`src/rtl/cpu_writeback.sv`:
```
// cpu_writeback: writeback stage feeding the single register-file write port.
//
// Two sources compete for the write port: ALU results and load responses.
// Loads win by default. An ALU result that has lost ALU_STARVE_MAX cycles
// in a row is forced through on the next cycle. Load data is aligned and
// then sign- or zero-extended. One write is registered per cycle. Every
// accepted transfer is counted in wb_instret.
//
// Optional feature macro: CPU_WB_BYPASS_EN
//   When defined, the in-flight write is forwarded to the operand reads.
//   When undefined, the regfile read data passes straight through.
//
// Ports
//   clk, reset                   rising-edge clock, asynchronous active-low reset
//   alu_valid/ready/rd/data      ALU result handshake
//   ld_valid/ready/rd/data       load response handshake
//   ld_funct3, ld_byte_off       load type and byte offset of the datum
//   rd_addr/rd_data/rd_write_en  regfile write port
//   wb_instret                   64-bit count of accepted writebacks
//   byp_rs1/2_addr               operand read addresses
//   rf_rs1/2_data                regfile read data
//   byp_rs1/2_data               forwarded operand data
module cpu_writeback #(
  parameter int XLEN           = 32,
  parameter int ALU_STARVE_MAX = 4
) (
  input  logic                          clk,
  input  logic                          reset,
  input  logic                          alu_valid,
  output logic                          alu_ready,
  input  logic [4:0]                    alu_rd,
  input  logic [XLEN-1:0]               alu_data,
  input  logic                          ld_valid,
  output logic                          ld_ready,
  input  logic [4:0]                    ld_rd,
  input  logic [XLEN-1:0]               ld_data,
  input  logic [2:0]                    ld_funct3,
  input  logic [$clog2(XLEN/8)-1:0]     ld_byte_off,
  output logic [4:0]                    rd_addr,
  output logic [XLEN-1:0]               rd_data,
  output logic                          rd_write_en,
  output logic [63:0]                   wb_instret,
  input  logic [4:0]                    byp_rs1_addr,
  input  logic [4:0]                    byp_rs2_addr,
  input  logic [XLEN-1:0]               rf_rs1_data,
  input  logic [XLEN-1:0]               rf_rs2_data,
  output logic [XLEN-1:0]               byp_rs1_data,
  output logic [XLEN-1:0]               byp_rs2_data
);

  localparam int OFF_W = $clog2(XLEN/8);
  localparam int SC_W  = $clog2(ALU_STARVE_MAX + 1);
  localparam logic [SC_W-1:0] STARVE_MAX = SC_W'(ALU_STARVE_MAX);

  // Shift the datum down to bit 0, then extend it according to funct3.
  // Illegal encodings return 0; the write still retires.
  function automatic logic [XLEN-1:0] fmt_load(
    input logic [XLEN-1:0]  raw,
    input logic [OFF_W-1:0] off,
    input logic [2:0]       f3
  );
    logic [XLEN-1:0]    sh;
    logic signed [7:0]  b_s;
    logic signed [15:0] h_s;
    logic signed [31:0] w_s;
    logic [7:0]         b_u;
    logic [15:0]        h_u;
    logic [31:0]        w_u;
    sh  = raw >> {off, 3'b000};
    b_u = sh[7:0];
    h_u = sh[15:0];
    w_u = sh[31:0];
    b_s = b_u;
    h_s = h_u;
    w_s = w_u;
    case (f3)
      3'b000:  fmt_load = XLEN'(b_s);
      3'b001:  fmt_load = XLEN'(h_s);
      3'b010:  fmt_load = XLEN'(w_s);
      3'b011:  fmt_load = (XLEN == 64) ? sh : '0;
      3'b100:  fmt_load = XLEN'(b_u);
      3'b101:  fmt_load = XLEN'(h_u);
      3'b110:  fmt_load = (XLEN == 64) ? XLEN'(w_u) : '0;
      default: fmt_load = '0;
    endcase
  endfunction

  logic [SC_W-1:0] starve_cnt;
  logic            starve_force;
  logic            xfer_p0;
  logic [4:0]      rd_p0;
  logic [XLEN-1:0] data_p0;
  logic            vld_p1;
  logic [4:0]      rd_p1;
  logic [XLEN-1:0] data_p1;
  logic [63:0]     instret;

  // ---- Stage p0: arbitration and load formatting ----
  // The ready outputs are held at 0 while reset is asserted.
  always_comb begin
    starve_force = alu_valid && (starve_cnt == STARVE_MAX);
    ld_ready     = reset && ld_valid && !starve_force;
    alu_ready    = reset && alu_valid && !ld_ready;
    xfer_p0      = ld_ready || alu_ready;
    rd_p0        = ld_ready ? ld_rd : alu_rd;
    data_p0      = ld_ready ? fmt_load(ld_data, ld_byte_off, ld_funct3) : alu_data;
  end

  always_ff @(posedge clk or negedge reset) begin
    if (!reset) begin
      starve_cnt <= '0;
    end else if (!alu_valid || alu_ready) begin
      starve_cnt <= '0;
    end else if (starve_cnt != STARVE_MAX) begin
      starve_cnt <= starve_cnt + 1'b1;
    end
  end

  // ---- Stage p1: registered write presented to the regfile ----
  always_ff @(posedge clk or negedge reset) begin
    if (!reset) begin
      vld_p1  <= 1'b0;
      rd_p1   <= '0;
      data_p1 <= '0;
      instret <= '0;
    end else begin
      vld_p1 <= xfer_p0;
      if (xfer_p0) begin
        rd_p1   <= rd_p0;
        data_p1 <= data_p0;
        instret <= instret + 64'd1;
      end
    end
  end

  assign rd_addr     = rd_p1;
  assign rd_data     = data_p1;
  assign rd_write_en = vld_p1 && (rd_p1 != 5'd0);
  assign wb_instret  = instret;

`ifdef CPU_WB_BYPASS_EN
  // The regfile returns the old value during the cycle it is written,
  // so the pending write is forwarded to any matching operand read.
  assign byp_rs1_data = (rd_write_en && (byp_rs1_addr == rd_p1)) ? data_p1 : rf_rs1_data;
  assign byp_rs2_data = (rd_write_en && (byp_rs2_addr == rd_p1)) ? data_p1 : rf_rs2_data;
`else
  logic unused_byp;
  assign unused_byp   = ^{byp_rs1_addr, byp_rs2_addr};
  assign byp_rs1_data = rf_rs1_data;
  assign byp_rs2_data = rf_rs2_data;
`endif

endmodule

```
`config.mk`:
```
export PLATFORM = asap7
export DESIGN_NAME = cpu_writeback
export DESIGN_NICKNAME = d
export VERILOG_FILES = /design/src/rtl/cpu_writeback.sv
export SDC_FILE = /design/constraint.sdc
export NUM_CORES = 1
export LEC_CHECK = 0
export ABC_AREA = 0
export BUFFER_PORTS_ARGS = -buffer_cell BUFx2_ASAP7_75t_R
export CELL_PAD_IN_SITES_DETAIL_PLACEMENT = 0
export CELL_PAD_IN_SITES_GLOBAL_PLACEMENT = 1
export CORE_MARGIN = 1.5
export CORE_UTILIZATION = 38
export CORNER = BC
export DETAILED_ROUTE_END_ITERATION = 12
export PLACE_DENSITY_LB_ADDON = 0.1
export SYNTH_ARGS = -nofsm -noshare
export SYNTH_HDL_FRONTEND = slang
export SYNTH_SLANG_ARGS = --single-unit
```
`constraint.sdc`:
```
# times in ps, capacitances in fF
create_clock -name clk -period 310 [get_ports clk]
set_input_delay 62 -clock clk [delete_from_list [all_inputs] [get_ports clk]]
set_output_delay 62 -clock clk [all_outputs]
set_load 2 [all_outputs]
```
-- After elaboration in Yosys (flattened, before gate mapping)
Cells that the tools add are included.
- bits in registers: 105
- bits in latches: 0
- RAM bits: 0
- ROM bits: 0
- input port bits: 157
- memories kept: 0
- $add $sub $neg: 2
- $mul: 0
- divide/modulo/power cells: 0
- order comparisons: 0
- equal/unequal tests: 6
- shift operators: 1
- muxes and demuxes: 5
- bitwise gates (word level): 0
- reduce and logical (&&, ||, !) cells: 14
- operators with widths (kind ; count):
    $pmux 32 s5 ; 1
    $add 64x1->64 const B ; 1
    $mux 32 ; 1
    $shr 32x5->32 ; 1
    $eq 3x3->1 const B ; 3
    $logic_and 1x1->1 ; 6
    $mux 3 ; 2
    $mux 5 ; 1
    $reduce_bool 5->1 ; 1
    $add 3x1->3 const B ; 1
    $eq 3x1->1 const B ; 1
    $eq 3x2->1 const B ; 1
    $logic_not 1->1 ; 3
    $logic_not 3->1 ; 1
    $ne 3x3->1 const B ; 1
    $logic_or 1x1->1 ; 2
    $reduce_bool 2->1 ; 1

-- Logic depth before layout (Yosys ltp)
- depth in word-level cells: 8
- gate-level depth with buffers: 8

-- Worst setup path after synthesis
OpenSTA, ideal clock, no wires.
- path type: input port to flip-flop
- start point: input port reset
- end point: register instret[51] (netlist: wb_instret[51])
- data arrival time: 235.8 ps
- required time: 295.3 ps
- setup slack: 59.6 ps
- stages on the path: 6
- buffers on the path: 1
- cells stage by stage: BUFx4f -> OAI21x1 -> OR5x1 -> OR5x1 -> OR5x1 -> XNOR2x2
- cells in the longest elaborated chain, start to end: 5
- elaborated cells on any way between the ends: 6
- RTL lines (item ; RTL line ; source):
    start, declared ; 28 ; input logic reset,
    $logic_and 1x1->1 (2 in a row) ; 102 ; ld_ready = reset && ld_valid && !starve_force;
    $logic_not 1->1 ; 103 ; alu_ready = reset && alu_valid && !ld_ready;
    $logic_and 1x1->1 ; 103 ;
    $logic_or 1x1->1 (*) ; 104 ; xfer_p0 = ld_ready || alu_ready;
    end signal, assigned ; 131 ; instret <= instret + 64'd1;
    end, declared ; 96 ; logic [63:0] instret;
Every way passes the cells marked *; elsewhere a longest branch is shown, timed or not.
A chain may end at the register's enable or synchronous reset.

-- Final worst setup path
- start point: register starve_cnt[1]
- end point: output port alu_ready
- cells in the longest elaborated chain, start to end: 6
- RTL lines (item ; RTL line ; source):
    start, declared ; 88 ; logic [SC_W-1:0] starve_cnt;
    start signal, assigned ; 115 ; starve_cnt <= starve_cnt + 1'b1;
    $eq 3x3->1 ; 101 ; starve_force = alu_valid && (starve_cnt == STARVE_MAX);
    $logic_and 1x1->1 ; 101 ;
    $logic_not 1->1 ; 102 ;
    $logic_and 1x1->1 ; 102 ;
    $logic_not 1->1 ; 103 ;
    $logic_and 1x1->1 ; 103 ;
    end, declared ; 30 ; output logic alu_ready,
No other way between the ends.

==> results.py <==
metrics = {
    "worst_setup_path": {
        "reg2regPathDepth": 5,
        "crit_type": "register to primary output",
        "rr_startpoint": "wb_instret[4]",
        "cp.arrival_ps": 209,
        "cp-end-kind": "primary output",
        "critical_path.startpoint_type": "register",
        "cp-startpoint": "starve_cnt[1]",
        "cp_max_fo": 16,
        "required_ps": 248,
    },
    "floorplanning": {
        "die_w_um": 19.0,
        "die_height_um": 19.0,
        "io_pins": 325,
        "core-area_um2": 250,
        "rows": 58,
        "initial_core_util_pct": 38.8,
        "fp.dieArea_um2": 361,
    },
    "timing": {
        "final_hold_viol_count": 0,
        "fin_skew_ps": 4.09,
        "slew_headroom_pct": 52.7,
        "tightest_slew_ps": 151,
        "period_share_pct": 87.4,
        "whs_ps": 22.6,
        "tns_ps": 0,
        "maxSlewViolCount": 0,
        "period_needed_ps": 271,
        "setup_ws_ps": 39.1,
        "setup_violations": 0,
        "grt_setup_unrepaired": "no",
        "max_freq_ghz": 3.69,
    },
    "route": {
        "drcViolationCount": 0,
        "drt_first_pass_iters": 3,
        "wirelength_um": 2570,
        "avgRoutedWirePerCell_um": 2.42,
        "drt_iter0_drc": 174,
        "route.m4.wl_um": 295,
        "vias": 7454,
        "wl_m3_um": 1190,
        "postRouteAntennaNets": 0,
        "vias_per_cell": 7.02,
        "m2_length_um": 969,
    },
    "global_routing": {
        "gr-total-overflow": 0,
        "grt_pass1_vias": 7095,
        "grtUsageTotal_pct": 8.39,
        "grt_max_degree": 113,
        "grt_pass1_wl_um": 3920,
    },
    "cells_and_area": {
        "antenna_cells": 0,
        "multi_input_area_um2": 45.5,
        "area_delta_synth_final_pct": 17.9,
        "fin_util_pct": 45.8,
        "drive_gt1_share_pct": 40.2,
        "regArea_um2": 39.8,
        "final_cell_mix": "BUFx2, INVx1, DFFASRHQNx1, TIEHIx1, XNOR2x2",
        "final_nets": 1099,
        "final_common_cell": "BUFx2",
        "n_fill_cell": 1386,
    },
    "power_and_ir_drop": {
        "p_leak_uw": 0.0552,
        "p_per_area_nw_per_um2": 10700,
        "irDropWorstVdd_uv": 3280,
    },
    "synthesis": {
        "syn_area_um2": 97.2,
        "syn_avg_cell_area_um2": 0.135,
        "synth.distinct_cells": 32,
        "ys.flop_type": "DFFASRHQNx1",
        "postSynthCellCount": 719,
        "yosysSeqAreaShare_pct": 40.9,
        "ys_ff_latch": 105,
        "async_flop_share_pct": 100,
        "ys_warn_count": 1,
    },
    "placed_design": {
        "gp_congestion": 0.562,
        "port_buffers": 186,
        "post-place-ws_ps": 23.0,
        "place_hpwl_um": 2020,
    },
    "cts": {
        "cts_hold_buf": 0,
        "cts_tree": "built",
        "cts_buffer_depth": 2,
        "h-tree-depth": 3,
        "insertion_delay_ps": 51,
        "cts_resized": 0,
        "numCtsBuffers": 9,
        "postCtsSetupRepairBufs": 0,
        "clockRootBuffer": "BUFx4",
        "path_clk_slew_ps": 23,
        "cts_sinks": 105,
    },
    "min_path": {
        "hold_class": "input pin to register",
        "hp-start": "ld_rd[3]",
        "min_path_cells": 2,
    },
    "run": {
        "max-cap-violations": 0,
    },
    "run_status": {
        "status": "completed",
    },
}
[through the flow]
step	total power (uW)	cell area (um^2)	std cells
floorplan	848	102	823
global placement	965	113	1047
detailed placement	968	113	1047
CTS	1240	115	1062
global route	1270	115	1062
finish	1230	115	1062
[layout make-up]
type	instances	share of cell area, %
multi-input combinational	405	39.7
sequential	105	34.7
timing repair buffer	198	12.8
inverter	118	4.50
tie	105	4.00
tap	116	2.95
clock buffer	11	1.07
clock inverter	4	0.280
[worst max-delay path: stages, from the launching register on]
cell         delay (ps)
DFFASRHQNx1          57
AND2x2               25
AO31x2               17
BUFx3                23
AND2x2               20
BUFx2                15
[cell usage after synthesis (14+ instances only)]
cell,instances,area [um^2]
OR3x1,36,3.15
AO21x1,35,3.06
OR4x1,49,5.00
XNOR2x2,58,9.30
AND2x2,32,2.80
OR2x2,19,1.66
INVx1,118,5.16
NOR2x1,25,2.19
DFFASRHQNx1,105,39.8
OR5x1,22,2.57
AO22x1,16,2.10
OA21x2,38,3.88
AND3x1,14,1.22
BUFx2,87,6.34
[state kept, by name, summed over array words and instances (netlist names)]
register	count
wb_instret	64
starve_cnt	3
rd_data	32
rd_addr	5
vld_p1	1
[power breakdown]
group          internal (uW)  total, uW  leakage [uW]  switching (uW)
clock                    104        275       0.00119             172
sequential               487        540        0.0122            52.9
combinational            208        411        0.0418             203
[final timing paths]
| check | slack (ps) | endpoint |
|---|---|---|
| min | 23 | rd_addr[3] |
| min reg2reg | 42 | wb_instret[63] |
| max | 39 | alu_ready |
| min in group asynchronous | 45 | wb_instret[7] |
| max reg2reg | 40 | wb_instret[61] |
| max in group asynchronous | 221 | wb_instret[41] |
[metal layers]
metal,GRT usage [%],vias up,share of wire [%]
M7,0,-,0
M3,16.2,492,46
M6,0.219,0,0.23
M4,4.15,189,11
M5,2.44,26,4.5
M1,-,2717,-
M2,18.4,4030,38
[logic make-up (layout without fill, tap and decap cells)]
logic type,after synthesis,count (layout),share of synthesized area (%)
and+or+nand+nor,215,215,20.9
buffers and inverters,208,331,12.2
AOI/OAI and AO/OA,129,129,15.8
DFF,105,105,40.9
xor gates and xnor gates,61,61,10.1
other,1,105,0.0450
Note: power is estimated with default switching activity, not from simulation.
